File: src/rtl/pipe_stage_regs_pkg.sv
// Shared constants and types for the RV32I pipeline stage registers.
package pipe_stage_regs_pkg;

  localparam int unsigned XLEN       = 32;
  localparam logic [31:0] NOP_INSTR  = 32'h0000_0013;
  localparam int unsigned ALU_CTRL_W = 3;

  typedef enum logic [1:0] {
    ResSrcAlu = 2'b00,
    ResSrcMem = 2'b01,
    ResSrcPc4 = 2'b10,
    ResSrcImm = 2'b11
  } result_src_e;

  // Control bundle carried from decode into execute.
  typedef struct packed {
    logic                  reg_write;
    logic                  mem_write;
    logic                  jump;
    logic                  branch;
    logic                  alu_src;
    result_src_e           result_src;
    logic [ALU_CTRL_W-1:0] alu_control;
  } ex_ctrl_t;

endpackage

File: src/rtl/pipe_stage_regs_if.sv
// Fetch/decode inputs, hazard controls and registered stage outputs of the pipeline registers.
interface pipe_stage_regs_if #(
  parameter int unsigned XLEN  = 32,
  parameter int unsigned CNT_W = 16
);
  import pipe_stage_regs_pkg::*;

  logic [XLEN-1:0]       PCNextF, PCPlus4F;
  logic [31:0]           InstrF;
  logic                  StallF, StallD, FlushD, FlushE;
  logic                  RegWriteD, MemWriteD, JumpD, BranchD, ALUSrcD;
  logic [1:0]            ResultSrcD;
  logic [ALU_CTRL_W-1:0] ALUControlD;
  logic [XLEN-1:0]       RD1D, RD2D, ImmExtD;
  logic [4:0]            Rs1D, Rs2D, RdD;

  logic [XLEN-1:0]       PCF;
  logic [31:0]           InstrD;
  logic [XLEN-1:0]       PCD, PCPlus4D;
  logic                  ValidD;
  logic                  RegWriteE, MemWriteE, JumpE, BranchE, ALUSrcE;
  logic [1:0]            ResultSrcE;
  logic [ALU_CTRL_W-1:0] ALUControlE;
  logic [XLEN-1:0]       RD1E, RD2E, ImmExtE;
  logic [4:0]            Rs1E, Rs2E, RdE;
  logic [XLEN-1:0]       PCE, PCPlus4E;
  logic                  ValidE;
  logic [CNT_W-1:0]      StallCnt, FlushCnt;

  modport master (
    output PCNextF, PCPlus4F, InstrF, StallF, StallD, FlushD, FlushE,
           RegWriteD, MemWriteD, JumpD, BranchD, ALUSrcD, ResultSrcD, ALUControlD,
           RD1D, RD2D, ImmExtD, Rs1D, Rs2D, RdD,
    input  PCF, InstrD, PCD, PCPlus4D, ValidD,
           RegWriteE, MemWriteE, JumpE, BranchE, ALUSrcE, ResultSrcE, ALUControlE,
           RD1E, RD2E, ImmExtE, Rs1E, Rs2E, RdE, PCE, PCPlus4E, ValidE,
           StallCnt, FlushCnt
  );

  modport slave (
    input  PCNextF, PCPlus4F, InstrF, StallF, StallD, FlushD, FlushE,
           RegWriteD, MemWriteD, JumpD, BranchD, ALUSrcD, ResultSrcD, ALUControlD,
           RD1D, RD2D, ImmExtD, Rs1D, Rs2D, RdD,
    output PCF, InstrD, PCD, PCPlus4D, ValidD,
           RegWriteE, MemWriteE, JumpE, BranchE, ALUSrcE, ResultSrcE, ALUControlE,
           RD1E, RD2E, ImmExtE, Rs1E, Rs2E, RdE, PCE, PCPlus4E, ValidE,
           StallCnt, FlushCnt
  );

endinterface

File: src/rtl/pipe_stage_regs_sat_counter.sv
// Event counter with synchronous clear that sticks at all-ones instead of wrapping.
module pipe_stage_regs_sat_counter #(
  parameter int unsigned WIDTH = 16
) (
  input  logic             clk,
  input  logic             i_clr,
  input  logic             i_en,
  output logic [WIDTH-1:0] o_cnt
);

  logic [WIDTH-1:0] r_cnt;

  always_ff @(posedge clk) begin
    if (i_clr) begin
      r_cnt <= '0;
    end else if (i_en && (r_cnt != '1)) begin
      r_cnt <= r_cnt + WIDTH'(1);
    end
  end

  assign o_cnt = r_cnt;

endmodule

File: src/rtl/pipe_stage_regs.sv
// PC, IF/ID and ID/EX registers applying stall/flush, with explicit valid bits and event counters.
module pipe_stage_regs #(
  parameter int unsigned     XLEN      = pipe_stage_regs_pkg::XLEN,
  parameter logic [XLEN-1:0] RESET_PC  = '0,
  parameter logic [31:0]     NOP_INSTR = pipe_stage_regs_pkg::NOP_INSTR,
  parameter int unsigned     CNT_W     = 16
) (
  input logic              clk,
  input logic              rst,
  pipe_stage_regs_if.slave io_bus
);
  import pipe_stage_regs_pkg::*;

  logic [XLEN-1:0] r_pc_f;
  logic [31:0]     r_instr_d;
  logic [XLEN-1:0] r_pc_d, r_pc_plus4_d;
  logic            r_valid_d;

  ex_ctrl_t        r_ctrl_e, w_ctrl_d;
  logic [XLEN-1:0] r_rd1_e, r_rd2_e, r_imm_e, r_pc_e, r_pc_plus4_e;
  logic [4:0]      r_rs1_e, r_rs2_e, r_rd_e;
  logic            r_valid_e;

  logic [CNT_W-1:0] w_stall_cnt, w_flush_cnt;

  // A bubble leaving decode must never write the register file or memory.
  always_comb begin
    w_ctrl_d.reg_write   = io_bus.RegWriteD & r_valid_d;
    w_ctrl_d.mem_write   = io_bus.MemWriteD & r_valid_d;
    w_ctrl_d.jump        = io_bus.JumpD;
    w_ctrl_d.branch      = io_bus.BranchD;
    w_ctrl_d.alu_src     = io_bus.ALUSrcD;
    w_ctrl_d.result_src  = result_src_e'(io_bus.ResultSrcD);
    w_ctrl_d.alu_control = io_bus.ALUControlD;
  end

  always_ff @(posedge clk) begin
    if (rst) begin
      r_pc_f       <= RESET_PC;
      r_instr_d    <= NOP_INSTR;
      r_pc_d       <= '0;
      r_pc_plus4_d <= '0;
      r_valid_d    <= 1'b0;
      r_ctrl_e     <= '0;
      r_rd1_e      <= '0;
      r_rd2_e      <= '0;
      r_imm_e      <= '0;
      r_rs1_e      <= '0;
      r_rs2_e      <= '0;
      r_rd_e       <= '0;
      r_pc_e       <= '0;
      r_pc_plus4_e <= '0;
      r_valid_e    <= 1'b0;
    end else begin
      if (!io_bus.StallF) r_pc_f <= io_bus.PCNextF;

      if (io_bus.FlushD) begin
        r_instr_d    <= NOP_INSTR;
        r_pc_d       <= '0;
        r_pc_plus4_d <= '0;
        r_valid_d    <= 1'b0;
      end else if (!io_bus.StallD) begin
        r_instr_d    <= io_bus.InstrF;
        r_pc_d       <= r_pc_f;
        r_pc_plus4_d <= io_bus.PCPlus4F;
        r_valid_d    <= 1'b1;
      end

      // Data fields are cleared too so hazard detection never matches a stale RdE.
      if (io_bus.FlushE) begin
        r_ctrl_e     <= '0;
        r_rd1_e      <= '0;
        r_rd2_e      <= '0;
        r_imm_e      <= '0;
        r_rs1_e      <= '0;
        r_rs2_e      <= '0;
        r_rd_e       <= '0;
        r_pc_e       <= '0;
        r_pc_plus4_e <= '0;
        r_valid_e    <= 1'b0;
      end else begin
        r_ctrl_e     <= w_ctrl_d;
        r_rd1_e      <= io_bus.RD1D;
        r_rd2_e      <= io_bus.RD2D;
        r_imm_e      <= io_bus.ImmExtD;
        r_rs1_e      <= io_bus.Rs1D;
        r_rs2_e      <= io_bus.Rs2D;
        r_rd_e       <= io_bus.RdD;
        r_pc_e       <= r_pc_d;
        r_pc_plus4_e <= r_pc_plus4_d;
        r_valid_e    <= r_valid_d;
      end
    end
  end

  pipe_stage_regs_sat_counter #(.WIDTH(CNT_W)) u_stall_cnt (
    .clk   (clk),
    .i_clr (rst),
    .i_en  (io_bus.StallF),
    .o_cnt (w_stall_cnt)
  );

  pipe_stage_regs_sat_counter #(.WIDTH(CNT_W)) u_flush_cnt (
    .clk   (clk),
    .i_clr (rst),
    .i_en  (io_bus.FlushE),
    .o_cnt (w_flush_cnt)
  );

  assign io_bus.PCF         = r_pc_f;
  assign io_bus.InstrD      = r_instr_d;
  assign io_bus.PCD         = r_pc_d;
  assign io_bus.PCPlus4D    = r_pc_plus4_d;
  assign io_bus.ValidD      = r_valid_d;
  assign io_bus.RegWriteE   = r_ctrl_e.reg_write;
  assign io_bus.MemWriteE   = r_ctrl_e.mem_write;
  assign io_bus.JumpE       = r_ctrl_e.jump;
  assign io_bus.BranchE     = r_ctrl_e.branch;
  assign io_bus.ALUSrcE     = r_ctrl_e.alu_src;
  assign io_bus.ResultSrcE  = r_ctrl_e.result_src;
  assign io_bus.ALUControlE = r_ctrl_e.alu_control;
  assign io_bus.RD1E        = r_rd1_e;
  assign io_bus.RD2E        = r_rd2_e;
  assign io_bus.ImmExtE     = r_imm_e;
  assign io_bus.Rs1E        = r_rs1_e;
  assign io_bus.Rs2E        = r_rs2_e;
  assign io_bus.RdE         = r_rd_e;
  assign io_bus.PCE         = r_pc_e;
  assign io_bus.PCPlus4E    = r_pc_plus4_e;
  assign io_bus.ValidE      = r_valid_e;
  assign io_bus.StallCnt    = w_stall_cnt;
  assign io_bus.FlushCnt    = w_flush_cnt;

endmodule

File: src/flat_wrapper.sv
// flat-port wrapper written by rule: the top's interface ports become plain ports
module pipe_stage_regs_flat import pipe_stage_regs_pkg::*;
#(
  parameter int unsigned     XLEN      = pipe_stage_regs_pkg::XLEN,
  parameter logic [XLEN-1:0] RESET_PC  = '0,
  parameter logic [31:0]     NOP_INSTR = pipe_stage_regs_pkg::NOP_INSTR,
  parameter int unsigned     CNT_W     = 16
)
  (clk, rst, io_bus_PCNextF, io_bus_PCPlus4F, io_bus_InstrF, io_bus_StallF, io_bus_StallD, io_bus_FlushD, io_bus_FlushE, io_bus_RegWriteD, io_bus_MemWriteD, io_bus_JumpD, io_bus_BranchD, io_bus_ALUSrcD, io_bus_ResultSrcD, io_bus_ALUControlD, io_bus_RD1D, io_bus_RD2D, io_bus_ImmExtD, io_bus_Rs1D, io_bus_Rs2D, io_bus_RdD, io_bus_PCF, io_bus_InstrD, io_bus_PCD, io_bus_PCPlus4D, io_bus_ValidD, io_bus_RegWriteE, io_bus_MemWriteE, io_bus_JumpE, io_bus_BranchE, io_bus_ALUSrcE, io_bus_ResultSrcE, io_bus_ALUControlE, io_bus_RD1E, io_bus_RD2E, io_bus_ImmExtE, io_bus_Rs1E, io_bus_Rs2E, io_bus_RdE, io_bus_PCE, io_bus_PCPlus4E, io_bus_ValidE, io_bus_StallCnt, io_bus_FlushCnt);
  pipe_stage_regs_if #(.XLEN(XLEN), .CNT_W(CNT_W)) io_bus_i ();
  input logic clk;
  input logic rst;
  input wire logic [$bits(io_bus_i.PCNextF)-1:0] io_bus_PCNextF;
  input wire logic [$bits(io_bus_i.PCPlus4F)-1:0] io_bus_PCPlus4F;
  input wire logic [$bits(io_bus_i.InstrF)-1:0] io_bus_InstrF;
  input wire logic [$bits(io_bus_i.StallF)-1:0] io_bus_StallF;
  input wire logic [$bits(io_bus_i.StallD)-1:0] io_bus_StallD;
  input wire logic [$bits(io_bus_i.FlushD)-1:0] io_bus_FlushD;
  input wire logic [$bits(io_bus_i.FlushE)-1:0] io_bus_FlushE;
  input wire logic [$bits(io_bus_i.RegWriteD)-1:0] io_bus_RegWriteD;
  input wire logic [$bits(io_bus_i.MemWriteD)-1:0] io_bus_MemWriteD;
  input wire logic [$bits(io_bus_i.JumpD)-1:0] io_bus_JumpD;
  input wire logic [$bits(io_bus_i.BranchD)-1:0] io_bus_BranchD;
  input wire logic [$bits(io_bus_i.ALUSrcD)-1:0] io_bus_ALUSrcD;
  input wire logic [$bits(io_bus_i.ResultSrcD)-1:0] io_bus_ResultSrcD;
  input wire logic [$bits(io_bus_i.ALUControlD)-1:0] io_bus_ALUControlD;
  input wire logic [$bits(io_bus_i.RD1D)-1:0] io_bus_RD1D;
  input wire logic [$bits(io_bus_i.RD2D)-1:0] io_bus_RD2D;
  input wire logic [$bits(io_bus_i.ImmExtD)-1:0] io_bus_ImmExtD;
  input wire logic [$bits(io_bus_i.Rs1D)-1:0] io_bus_Rs1D;
  input wire logic [$bits(io_bus_i.Rs2D)-1:0] io_bus_Rs2D;
  input wire logic [$bits(io_bus_i.RdD)-1:0] io_bus_RdD;
  output wire logic [$bits(io_bus_i.PCF)-1:0] io_bus_PCF;
  output wire logic [$bits(io_bus_i.InstrD)-1:0] io_bus_InstrD;
  output wire logic [$bits(io_bus_i.PCD)-1:0] io_bus_PCD;
  output wire logic [$bits(io_bus_i.PCPlus4D)-1:0] io_bus_PCPlus4D;
  output wire logic [$bits(io_bus_i.ValidD)-1:0] io_bus_ValidD;
  output wire logic [$bits(io_bus_i.RegWriteE)-1:0] io_bus_RegWriteE;
  output wire logic [$bits(io_bus_i.MemWriteE)-1:0] io_bus_MemWriteE;
  output wire logic [$bits(io_bus_i.JumpE)-1:0] io_bus_JumpE;
  output wire logic [$bits(io_bus_i.BranchE)-1:0] io_bus_BranchE;
  output wire logic [$bits(io_bus_i.ALUSrcE)-1:0] io_bus_ALUSrcE;
  output wire logic [$bits(io_bus_i.ResultSrcE)-1:0] io_bus_ResultSrcE;
  output wire logic [$bits(io_bus_i.ALUControlE)-1:0] io_bus_ALUControlE;
  output wire logic [$bits(io_bus_i.RD1E)-1:0] io_bus_RD1E;
  output wire logic [$bits(io_bus_i.RD2E)-1:0] io_bus_RD2E;
  output wire logic [$bits(io_bus_i.ImmExtE)-1:0] io_bus_ImmExtE;
  output wire logic [$bits(io_bus_i.Rs1E)-1:0] io_bus_Rs1E;
  output wire logic [$bits(io_bus_i.Rs2E)-1:0] io_bus_Rs2E;
  output wire logic [$bits(io_bus_i.RdE)-1:0] io_bus_RdE;
  output wire logic [$bits(io_bus_i.PCE)-1:0] io_bus_PCE;
  output wire logic [$bits(io_bus_i.PCPlus4E)-1:0] io_bus_PCPlus4E;
  output wire logic [$bits(io_bus_i.ValidE)-1:0] io_bus_ValidE;
  output wire logic [$bits(io_bus_i.StallCnt)-1:0] io_bus_StallCnt;
  output wire logic [$bits(io_bus_i.FlushCnt)-1:0] io_bus_FlushCnt;
  assign io_bus_i.PCNextF = io_bus_PCNextF;
  assign io_bus_i.PCPlus4F = io_bus_PCPlus4F;
  assign io_bus_i.InstrF = io_bus_InstrF;
  assign io_bus_i.StallF = io_bus_StallF;
  assign io_bus_i.StallD = io_bus_StallD;
  assign io_bus_i.FlushD = io_bus_FlushD;
  assign io_bus_i.FlushE = io_bus_FlushE;
  assign io_bus_i.RegWriteD = io_bus_RegWriteD;
  assign io_bus_i.MemWriteD = io_bus_MemWriteD;
  assign io_bus_i.JumpD = io_bus_JumpD;
  assign io_bus_i.BranchD = io_bus_BranchD;
  assign io_bus_i.ALUSrcD = io_bus_ALUSrcD;
  assign io_bus_i.ResultSrcD = io_bus_ResultSrcD;
  assign io_bus_i.ALUControlD = io_bus_ALUControlD;
  assign io_bus_i.RD1D = io_bus_RD1D;
  assign io_bus_i.RD2D = io_bus_RD2D;
  assign io_bus_i.ImmExtD = io_bus_ImmExtD;
  assign io_bus_i.Rs1D = io_bus_Rs1D;
  assign io_bus_i.Rs2D = io_bus_Rs2D;
  assign io_bus_i.RdD = io_bus_RdD;
  assign io_bus_PCF = io_bus_i.PCF;
  assign io_bus_InstrD = io_bus_i.InstrD;
  assign io_bus_PCD = io_bus_i.PCD;
  assign io_bus_PCPlus4D = io_bus_i.PCPlus4D;
  assign io_bus_ValidD = io_bus_i.ValidD;
  assign io_bus_RegWriteE = io_bus_i.RegWriteE;
  assign io_bus_MemWriteE = io_bus_i.MemWriteE;
  assign io_bus_JumpE = io_bus_i.JumpE;
  assign io_bus_BranchE = io_bus_i.BranchE;
  assign io_bus_ALUSrcE = io_bus_i.ALUSrcE;
  assign io_bus_ResultSrcE = io_bus_i.ResultSrcE;
  assign io_bus_ALUControlE = io_bus_i.ALUControlE;
  assign io_bus_RD1E = io_bus_i.RD1E;
  assign io_bus_RD2E = io_bus_i.RD2E;
  assign io_bus_ImmExtE = io_bus_i.ImmExtE;
  assign io_bus_Rs1E = io_bus_i.Rs1E;
  assign io_bus_Rs2E = io_bus_i.Rs2E;
  assign io_bus_RdE = io_bus_i.RdE;
  assign io_bus_PCE = io_bus_i.PCE;
  assign io_bus_PCPlus4E = io_bus_i.PCPlus4E;
  assign io_bus_ValidE = io_bus_i.ValidE;
  assign io_bus_StallCnt = io_bus_i.StallCnt;
  assign io_bus_FlushCnt = io_bus_i.FlushCnt;
  pipe_stage_regs #(.XLEN(XLEN), .RESET_PC(RESET_PC), .NOP_INSTR(NOP_INSTR), .CNT_W(CNT_W)) u_core (.clk(clk), .rst(rst), .io_bus(io_bus_i));
endmodule
File: config.mk
export PLATFORM = ihp-sg13g2
export DESIGN_NAME = pipe_stage_regs_flat
export DESIGN_NICKNAME = d
export VERILOG_FILES = /design/src/rtl/pipe_stage_regs_pkg.sv /design/src/rtl/pipe_stage_regs_if.sv /design/src/rtl/pipe_stage_regs_sat_counter.sv /design/src/rtl/pipe_stage_regs.sv /design/src/flat_wrapper.sv
export SDC_FILE = /design/constraint.sdc
export NUM_CORES = 1
export LEC_CHECK = 0
export ABC_AREA = 1
export BUFFER_PORTS_ARGS = -buffer_cell sg13g2_buf_2
export CORE_MARGIN = 24
export CORE_UTILIZATION = 44
export CTS_BUF_LIST = sg13g2_buf_16
export CTS_CLUSTER_SIZE = 5
export DETAILED_ROUTE_END_ITERATION = 10
export PLACE_DENSITY = 0.81
export SKIP_CTS_REPAIR_TIMING = 1
export SLEW_MARGIN = 5
export SYNTH_ARGS = -nofsm -noshare
export SYNTH_HDL_FRONTEND = slang
export SYNTH_SLANG_ARGS = --single-unit
File: constraint.sdc
create_clock -name clk -period 1.6 [get_ports clk]
set_input_delay 0.24 -clock clk [delete_from_list [all_inputs] [get_ports clk]]
set_output_delay 0.24 -clock clk [all_outputs]
set_load 0.05 [all_outputs]
==> implementation parameters, run 1 <==
Parameter                              Value

Synthesis
  Leading cell types by total area after synthesis    sg13g2_dfrbpq_1 (71%), sg13g2_nor2b_1 (7.0%), sg13g2_a21oi_1 (5.4%)
  Combinational family with the most area after synthesis    simple AND/OR/NAND/NOR gates
  Parity-gate share of the synthesized area counting xor and xnor cells    1.034%
  Post-synthesis mux area share    0%
  Leading area contributor after synthesis    sg13g2_dfrbpq_1
  Share of the synthesized area in compound gates (AO/OA/AOI/OAI)    10.54%
  Part of the Yosys area used for sequential elements    71.21%
  Simple-gate portion of the synthesized area    11.94%
  Flip-flop and latch count after synthesis    347
  Number of warning messages in the yosys log    1
  Count of unique library cells instantiated by Yosys    28
  Area fraction of the dominant cell type after synthesis    71.21%
  Post-Synthesis Cells    1147
  Mean post-synth cell area    20.81 um2
  Area of the mapped netlist    23870 um2

Drt
  Routed length per placed instance    33.35 um
  Mean number of vias per cell    5.193
  DRC errors left    0
  First-pass iteration count of the detailed router    4
  Overall via count from detail_route    11.71k
  Routed Wire Length    75220 um
  DR WL Metal3    32810 um
  Detailed router's first-iteration violation count    741
  Routed wl Metal4    2095 um
  DRT antenna net count    0
  Sum of routed wire segments on Metal2    40130 um

Setup path
  Highest net fanout along the worst path    8
  Crit path capture type    register
  Slowest cell delay on critical path    0.19 ns
  Arrival time at the worst endpoint    1.85 ns
  Launching point of the worst reg2reg path    u_core.u_flush_cnt.o_cnt[1]$_SDFFE_PP0P_
  Type of the worst setup path    reg2reg
  Library cell appearing most often on the critical path    sg13g2_nand2_2
  Crit-path cells    nand2_2 > nor2_2 > nand2_2 > nor2b_2 > nand2_2 > nor2b_2 > nand2_2 > nor2_2 > nand3_1 > nor2b_2 > nand4_1 > buf_4 > nand2_2 > xnor2_1 > nor2_1
  CP max stage cell    sg13g2_dfrbpq_2
  Type of origin of the critical path    register
  Worst EP required    1.78 ns
  Launch point of the worst path    u_core.u_flush_cnt.o_cnt[1]$_SDFFE_PP0P_

STA
  Setup repair after global routing missed its margin    yes
  Sum Neg Setup Slack    -0.6594 ns
  Endpoints failing setup    21
  Pins over their fanout limit    1
  Setup clock skew after layout    0.01130 ns
  Transition time at the pin with the least slew margin    0.2979 ns
  Final worst-path setup slack    -0.07613 ns
  Post-route fraction of the period consumed by the critical path    104.8%
  Worst hold slack    0.08046 ns
  Fin crit period    1.676 ns
  Maximum operating frequency    0.5966 GHz
  Final Hold Vio Count    0
  Total count of max-transition violations in the final report    0
  Worst relative slew slack    88.12%

Clock tree
  Clock root cell    sg13g2_buf_16
  CTS tree    done
  Worst skew pair latency    0.31 ns
  Maximum level of the CTS H-tree    4
  Clock tree sinks    347
  Number of clock buffers inserted by TritonCTS    87
  CTS Buffer Depth    3
  CTS clk-pin slew, worst paths    0.02 ns

Global routing
  Total global-route track usage    11.98%
  Pin count of the biggest net entering global routing    17
  Antenna violations before repair    0
  Number of global-route vias before repair    11.93k
  Wire length of the first global-routing pass    105400 um
  Total grt overflow    0

Status
  Status    finished, violations left
  Violations in the final reports    fanout limit, setup timing

Floorplan
  Boundary pin count    570
  Total core area    52800 um2
  Chip height    280.9 um
  Number of rows in the core area    60
  Tapcell Cnt    0
  Horizontal die dimension    280.9 um
  Die Outline Area    78920 um2
  Initial standard-cell utilization of the core    45.21%

Placed design
  Cell Count Post-Placement    2123
  Gpl congestion    0.6370
  Port bufs    569
  Post-DP HPWL    55960 um
  Post-place setup slack    -0.07444 ns

Layout
  Layout overhead on the synthesized area    54.69%
  Area occupied by registers    17010 um2
  Fraction of final layout cells with drive strength greater than 1    34.24%
  Layout Nets    2460
  Total of fill cells in the finished design    2178
  Area of combinational cells with multiple inputs    5757 um2
  Number of standard cells in the final layout excluding fillers    2255
  Antenna fix cells    0

Power and ir drop
  Pwr Density    707.4 nW/um2
  Peak supply drop    18470 uV
  Pleak    1.338 uW

Worst hold path
  Startpoint of the lowest-slack hold path    rst
  Type of the most critical hold path    in2reg

Run
  Max-cap violation count    0
==> final timing paths <==
kind	endpoint	slack (ns)	depth (start not counted)
min reg2reg	u_core.io_bus.PCPlus4E[15]$_SDFF_PP0_	0.29	1
min	u_core.u_stall_cnt.o_cnt[15]$_SDFFE_PP0P_	0.08	2
max	u_core.u_flush_cnt.o_cnt[0]$_SDFFE_PP0P_	-0.08	15
max reg2reg	u_core.u_flush_cnt.o_cnt[0]$_SDFFE_PP0P_	-0.08	15
==> placed cells by master, fill, tap and decap left out, drive strengths merged <==
cell type / synthesis / final
a21oi: 145 / 145
nor2b: 186 / 186
nand2: 47 / 47
nand2b: 3 / 3
tiehi: 1 / 347
o21ai: 130 / 130
dfrbpq: 347 / 347
xor2: 3 / 3
and2: 4 / 4
nor3: 6 / 6
and3: 1 / 1
nand4: 3 / 3
xnor2: 14 / 14
nor2: 37 / 37
nand3: 31 / 31
buf: 74 / 826
inv: 115 / 125
==> metal layers <==
metal	global-route usage, %	part of all wire [%]
Metal5	0.1160	0.24
Metal4	0.1226	2.8
Metal3	18.79	44
Metal2	30.00	53
==> synth_stat cells (all sizes together) <==
cell,number
nor2,37
and3,1
inv,115
a21oi,145
tiehi,1
buf,74
o21ai,130
nand3,31
nand2,47
dfrbpq,347
nand2b,3
nand4,3
and2,4
nor2b,186
xor2,3
nor3,6
xnor2,14
==> critical path: cells and delay by family (launching register included) <==
kind	cells	cell delay (ns)
buffers and inverters	1	0.12
and+or+nand+nor	13	1.11
DFF	1	0.19
xor gates and xnor gates	1	0.12
==> registers in the layout (all words and copies together), names as in the netlist, 2 cells and up <==
register,count
u_core.io_bus.ImmExtE,32
u_core.io_bus.InstrD,32
u_core.io_bus.PCD,32
u_core.io_bus.PCE,32
u_core.io_bus.PCF,32
u_core.io_bus.PCPlus4D,32
u_core.io_bus.PCPlus4E,32
u_core.io_bus.RD1E,32
u_core.io_bus.RD2E,32
u_core.u_flush_cnt.o_cnt,16
u_core.u_stall_cnt.o_cnt,16
u_core.io_bus.RdE,5
u_core.io_bus.Rs1E,5
u_core.io_bus.Rs2E,5
u_core.io_bus.ALUControlE,3
u_core.io_bus.ResultSrcE,2
==> per-stage QoR <==
stage,area [um2],power (uW),util [%]
finish,36930,26120,69.94
global placement,32080,13840,60.76
floorplan,26420,13230,-
detailed placement,32090,13880,60.78
global route,36930,26620,69.94
CTS,36550,26090,69.22
==> power breakdown <==
group / internal [uW] / switching, uW / total (uW)
combinational: 526 / 1140 / 1660
sequential: 12100 / 109 / 12200
clock: 8790 / 3440 / 12200
total: 21400 / 4690 / 26100
==> area by class of cell <==
cell class              instances  share of cell area (%)
flip-flops and latches        347                   46.07
repair buffers                729                   17.71
multi-input cells             610                   15.59
clock buffers                  97                   11.91
tie cells                     347                   6.820
inverters                     115                   1.739
clock inverters                10                  0.1621
==> kinds of logic (layout without fill, tap and decap cells) <==
kind of cell / after synthesis / in the layout
buffers and inverters: 189 / 951
other: 1 / 347
DFF: 347 / 347
xor gates and xnor gates: 17 / 17
AOI/OAI and AO/OA: 275 / 275
and+or+nand+nor: 318 / 318
(Power assumes the default switching activity.)
==> inputs of run 2 (changes only) <==
Settings changed: CORE_ASPECT_RATIO from default to 0.9, CTS_CLUSTER_SIZE 5 to default.
==> implementation parameters, run 2 (synthesized netlist as in run 1, its figures left out) <==
Parameter                              Value

Status
  Status    finished, violations left
  Violations in the final reports    setup timing

Drt
  Overall via count from detail_route    11.02k
  Routed length per placed instance    31.67 um
  DRC errors left    0
  Mean number of vias per cell    4.987
  DRT antenna net count    0
  First-pass iteration count of the detailed router    5
  Routed Wire Length    69990 um
  Detailed router's first-iteration violation count    625

Clock tree
  Clock root cell    sg13g2_buf_16
  Number of clock buffers inserted by TritonCTS    53
  CTS clk-pin slew, worst paths    0.02 ns
  Clock tree sinks    347
  CTS tree    done
  Maximum level of the CTS H-tree    3
  Worst skew pair latency    0.27 ns
  CTS Buffer Depth    3

Layout
  Highest-count cells in the layout ignoring fill and taps    sg13g2_buf_2 (588), sg13g2_tiehi (347), sg13g2_dfrbpq_1 (340)
  Post-route cell area    35180 um2
  Total of fill cells in the finished design    2414
  Fraction of final layout cells with drive strength greater than 1    33.21%
  Commonest non-fill, non-tap cell in the layout    sg13g2_buf_2
  Antenna fix cells    0
  Layout overhead on the synthesized area    47.35%
  Layout Nets    2430
  Number of standard cells in the final layout excluding fillers    2210

Global routing
  Wire length of the first global-routing pass    96540 um
  Total grt overflow    0
  Total global-route track usage    10.98%
  Antenna violations before repair    0
  Number of global-route vias before repair    11.37k
  Pin count of the biggest net entering global routing    9

Placed design
  Post-DP HPWL    56040 um
  Gpl congestion    0.6264
  Cell Count Post-Placement    2130
  Port bufs    569
  Cell Area, Placed    32150 um2

STA
  Worst relative slew slack    92.12%
  Final worst-path setup slack    -0.04578 ns
  Fin crit period    1.646 ns
  Sum Neg Setup Slack    -0.4437 ns
  Pins over their fanout limit    0
  Final Hold Vio Count    0
  Transition time at the pin with the least slew margin    0.1976 ns
  Endpoints failing setup    14
  Maximum operating frequency    0.6076 GHz
  Total count of max-transition violations in the final report    0
  Setup repair after global routing missed its margin    yes
  Post-route fraction of the period consumed by the critical path    102.9%
  Setup clock skew after layout    0.007722 ns

Run
  Max-cap violation count    0

Setup path
  Worst EP required    1.73 ns
  Launching point of the worst reg2reg path    u_core.u_stall_cnt.o_cnt[0]$_SDFFE_PP0P_
  Type of the worst setup path    reg2reg
  Crit path capture type    register
  Highest net fanout along the worst path    7
  Arrival time at the worst endpoint    1.78 ns
  Launch point of the worst path    u_core.u_stall_cnt.o_cnt[0]$_SDFFE_PP0P_
  Reg2reg path depth    11
  Type of origin of the critical path    register

Floorplan
  Horizontal die dimension    293.5 um
  Number of rows in the core area    57
  Die Outline Area    78950 um2
  Chip height    269.0 um
  Total core area    52850 um2
  Tapcell Cnt    0
  Initial standard-cell utilization of the core    45.17%
  Boundary pin count    570

Power and ir drop
  Switching pwr    3810 uW
  Sequential fraction of design power    56.2%
  Pleak    1.378 uW
  Clk pwr share    36.2%
  Share of total power consumed by net switching    17.54%
  Peak supply drop    10330 uV
  Combinational share of power    7.6%
  Pwr Density    617.5 nW/um2
  Internal Dissipation    17910 uW

Worst hold path
  Type of the most critical hold path    in2reg
  Startpoint of the lowest-slack hold path    io_bus_RD1D[0]
  Hold path depth    2
## run 2: critical path, stage by stage, from the launching register on
cell and delay [ns]:
sg13g2_dfrbpq_2 0.20, sg13g2_nand2_2 0.08, sg13g2_nor3_2 0.11, sg13g2_nand4_1 0.16, sg13g2_nor3_2 0.12, sg13g2_nand4_1 0.16
sg13g2_nor3_2 0.13, sg13g2_nand3_1 0.18, sg13g2_buf_2 0.16, sg13g2_nand3_1 0.05, sg13g2_nand2_1 0.06, sg13g2_nor2_1 0.08
## run 2: final timing paths
check | to | slack [ns]
setup reg to reg | u_core.u_stall_cnt.o_cnt[0]$_SDFFE_PP0P_ | -0.05
setup / recovery | u_core.u_stall_cnt.o_cnt[0]$_SDFFE_PP0P_ | -0.05
hold reg to reg | u_core.io_bus.PCE[23]$_SDFF_PP0_ | 0.29
hold / removal | u_core.io_bus.RD1E[0]$_SDFF_PP0_ | 0.12
## run 2: per-stage QoR
stage	util [%]	setup WS [ns]	hold WS (ns)	power [uW]
after CTS	65.80	-0.07993	0.07517	21710
final	66.56	-0.04578	0.1205	21720
after detailed placement	60.83	-0.04696	0.2810	13880
after global placement	60.81	0.03229	0.2781	13840
after floorplan	-	-0.1414	0.3117	13230
after global routing	66.56	-0.1647	0.07746	22200
## run 2: final cells by class
class,instances,area (um2),share of cell area (%)
clock buffers,58,2631,7.479
inverters,115,640.5,1.821
tie cells,347,2518,7.159
multi-input cells,610,5748,16.34
flip-flops and latches,347,17010,48.36
repair buffers,733,6626,18.84
## run 2: power groups by stage
stage	logic [uW]	registers, uW	clock network (uW)
finish	1650	12200	7860
global route	1750	12200	8220
CTS	1600	12200	7900
detailed placement	1580	12300	0
global placement	1550	12300	0
floorplan	450	12800	0
## run 2: layer usage
| layer | vias up | track usage, % | wire (um) |
|---|---|---|---|
| Metal1 | 5742 | - | - |
| Metal2 | 5073 | 26.60 | 36350 |
| Metal3 | 204 | 18.03 | 32190 |
| Metal4 | 2 | 0.07548 | 1437 |
| Metal5 | - | 0 | 6 |
==> inputs of run 3 (changes only) <==
Settings changed: CORE_ASPECT_RATIO 0.9 to default.
==> implementation parameters, run 3 (synthesized netlist as in run 1, its figures left out) <==
Parameter                              Value

STA
  Final worst-path setup slack    -0.1250 ns
  Worst relative slew slack    89.71%
  Total count of max-transition violations in the final report    0
  Final Hold Vio Count    0
  Maximum operating frequency    0.5797 GHz
  Setup repair after global routing missed its margin    yes
  Pins over their fanout limit    0
  Worst hold slack    0.1182 ns
  Transition time at the pin with the least slew margin    0.2581 ns
  Endpoints failing setup    19
  Post-route fraction of the period consumed by the critical path    107.8%
  Setup clock skew after layout    0.005672 ns
  Fin crit period    1.725 ns

Layout
  Area occupied by registers    17010 um2
  Layout overhead on the synthesized area    47.05%
  Highest-count cells in the layout ignoring fill and taps    sg13g2_buf_2 (580), sg13g2_tiehi (347), sg13g2_dfrbpq_1 (340)
  Final standard cell utilization of the core    66.48%
  Antenna fix cells    0
  Commonest non-fill, non-tap cell in the layout    sg13g2_buf_2
  Fraction of final layout cells with drive strength greater than 1    33.05%
  Layout Nets    2426
  Total of fill cells in the finished design    2415
  Area of combinational cells with multiple inputs    5757 um2

Power and ir drop
  Pwr Density    619.1 nW/um2
  Final Power    21730 uW
  Pleak    1.378 uW
  Peak supply drop    10460 uV

Drt
  DR WL Metal3    31690 um
  Routed length per placed instance    32.23 um
  Routed wl Metal4    1245 um
  DRC errors left    0
  Detailed router's first-iteration violation count    664
  First-pass iteration count of the detailed router    4
  Mean number of vias per cell    5.061
  Sum of routed wire segments on Metal2    38170 um
  Overall via count from detail_route    11.16k
  Highest signal layer in the routed design    Metal4
  Routed Wire Length    71110 um
  DRT antenna net count    0

Status
  Status    finished, violations left
  Violations in the final reports    setup timing

Run
  Max-cap violation count    0

Setup path
  Worst EP required    1.75 ns
  Type of the worst setup path    reg2reg
  Crit path capture type    register
  Arrival time at the worst endpoint    1.87 ns
  Type of origin of the critical path    register
  Highest net fanout along the worst path    8

Floorplan
  Horizontal die dimension    280.9 um
  Tapcell Cnt    0
  Die Outline Area    78920 um2
  Total core area    52800 um2
  Chip height    280.9 um
  Boundary pin count    570
  Initial standard-cell utilization of the core    45.21%
  Number of rows in the core area    60

Global routing
  Total grt overflow    0
  Wire length of the first global-routing pass    99210 um
  Pin count of the biggest net entering global routing    9
  Antenna violations before repair    0
  Total global-route track usage    11.26%
  Number of global-route vias before repair    11.39k

Clock tree
  Clock root cell    sg13g2_buf_16
  CTS tree    done
  Worst skew pair latency    0.26 ns
  Maximum level of the CTS H-tree    3
  Number of clock buffers inserted by TritonCTS    53
  Clock tree sinks    347
  CTS Buffer Depth    3
  CTS clk-pin slew, worst paths    0.03 ns

Placed design
  Post-DP HPWL    55960 um
  Gpl congestion    0.6370
  Port bufs    569

Worst hold path
  Type of the most critical hold path    in2reg
[run 3: cell count changes in the layout (fill, tap and decap cells not counted), sizes merged]
cell and delta:
buf -4
[run 3: final timing paths]
kind                                                  from                                         to  slack (ns)  cells past startpoint
setup / recovery  u_core.u_flush_cnt.o_cnt[2]$_SDFFE_PP0P_  u_core.u_flush_cnt.o_cnt[11]$_SDFFE_PP0P_       -0.13                     16
hold / removal                                         rst  u_core.u_stall_cnt.o_cnt[15]$_SDFFE_PP0P_        0.12                      2
setup reg to reg  u_core.u_flush_cnt.o_cnt[2]$_SDFFE_PP0P_  u_core.u_flush_cnt.o_cnt[11]$_SDFFE_PP0P_       -0.13                     16
hold reg to reg    u_core.io_bus.PCPlus4D[16]$_SDFFE_PP0N_      u_core.io_bus.PCPlus4E[16]$_SDFF_PP0_        0.28                      1
[run 3: metal layers]
metal   track usage [%]  up-vias
Metal1                -     5736
Metal2            27.88     5220
Metal3            18.05      208
Metal4          0.09059        0
Metal5                0        -
[run 3: cell type report]
type,count,share of cell area [%]
Clock buffer,58,7.495
Inverter,115,1.830
Multi-Input combinational cell,610,16.40
Sequential cell,347,48.46
Tie cell,347,7.174
Timing Repair Buffer,729,18.64
[run 3: report_power, final]
| part | switching (uW) | internal, uW |
|---|---|---|
| registers | 104 | 12100 |
| logic | 1120 | 527 |
| clock network | 2610 | 5270 |
| total | 3830 | 17900 |
[run 3: critical path, cell delays in order, from the launching register on]
cell             delay [ns]
sg13g2_dfrbpq_2        0.21
sg13g2_inv_1           0.06
sg13g2_nor2_2          0.08
sg13g2_nand2_2         0.08
sg13g2_nor2b_2         0.07
sg13g2_nand2_2         0.06
sg13g2_nor2b_2         0.07
sg13g2_nand2_2         0.07
sg13g2_nor2_2          0.09
sg13g2_nand3_1         0.12
sg13g2_nor2b_2         0.09
sg13g2_nand4_1         0.18
sg13g2_buf_4           0.14
sg13g2_nand2_2         0.12
sg13g2_nor2_1          0.07
sg13g2_nor2_1          0.07
sg13g2_nor2_1          0.04
[run 3: metrics by stage]
step	cells	TNS, ns	setup slack, ns	instance area [um2]
after global placement	2122	0	0.03866	32080
final	2206	-1.124	-0.1250	35100
after detailed placement	2123	-0.9390	-0.07444	32090
after floorplan	1493	-1.924	-0.1414	26420
after CTS	2181	-1.284	-0.09814	34720
after global routing	2206	-4.519	-0.2337	35100
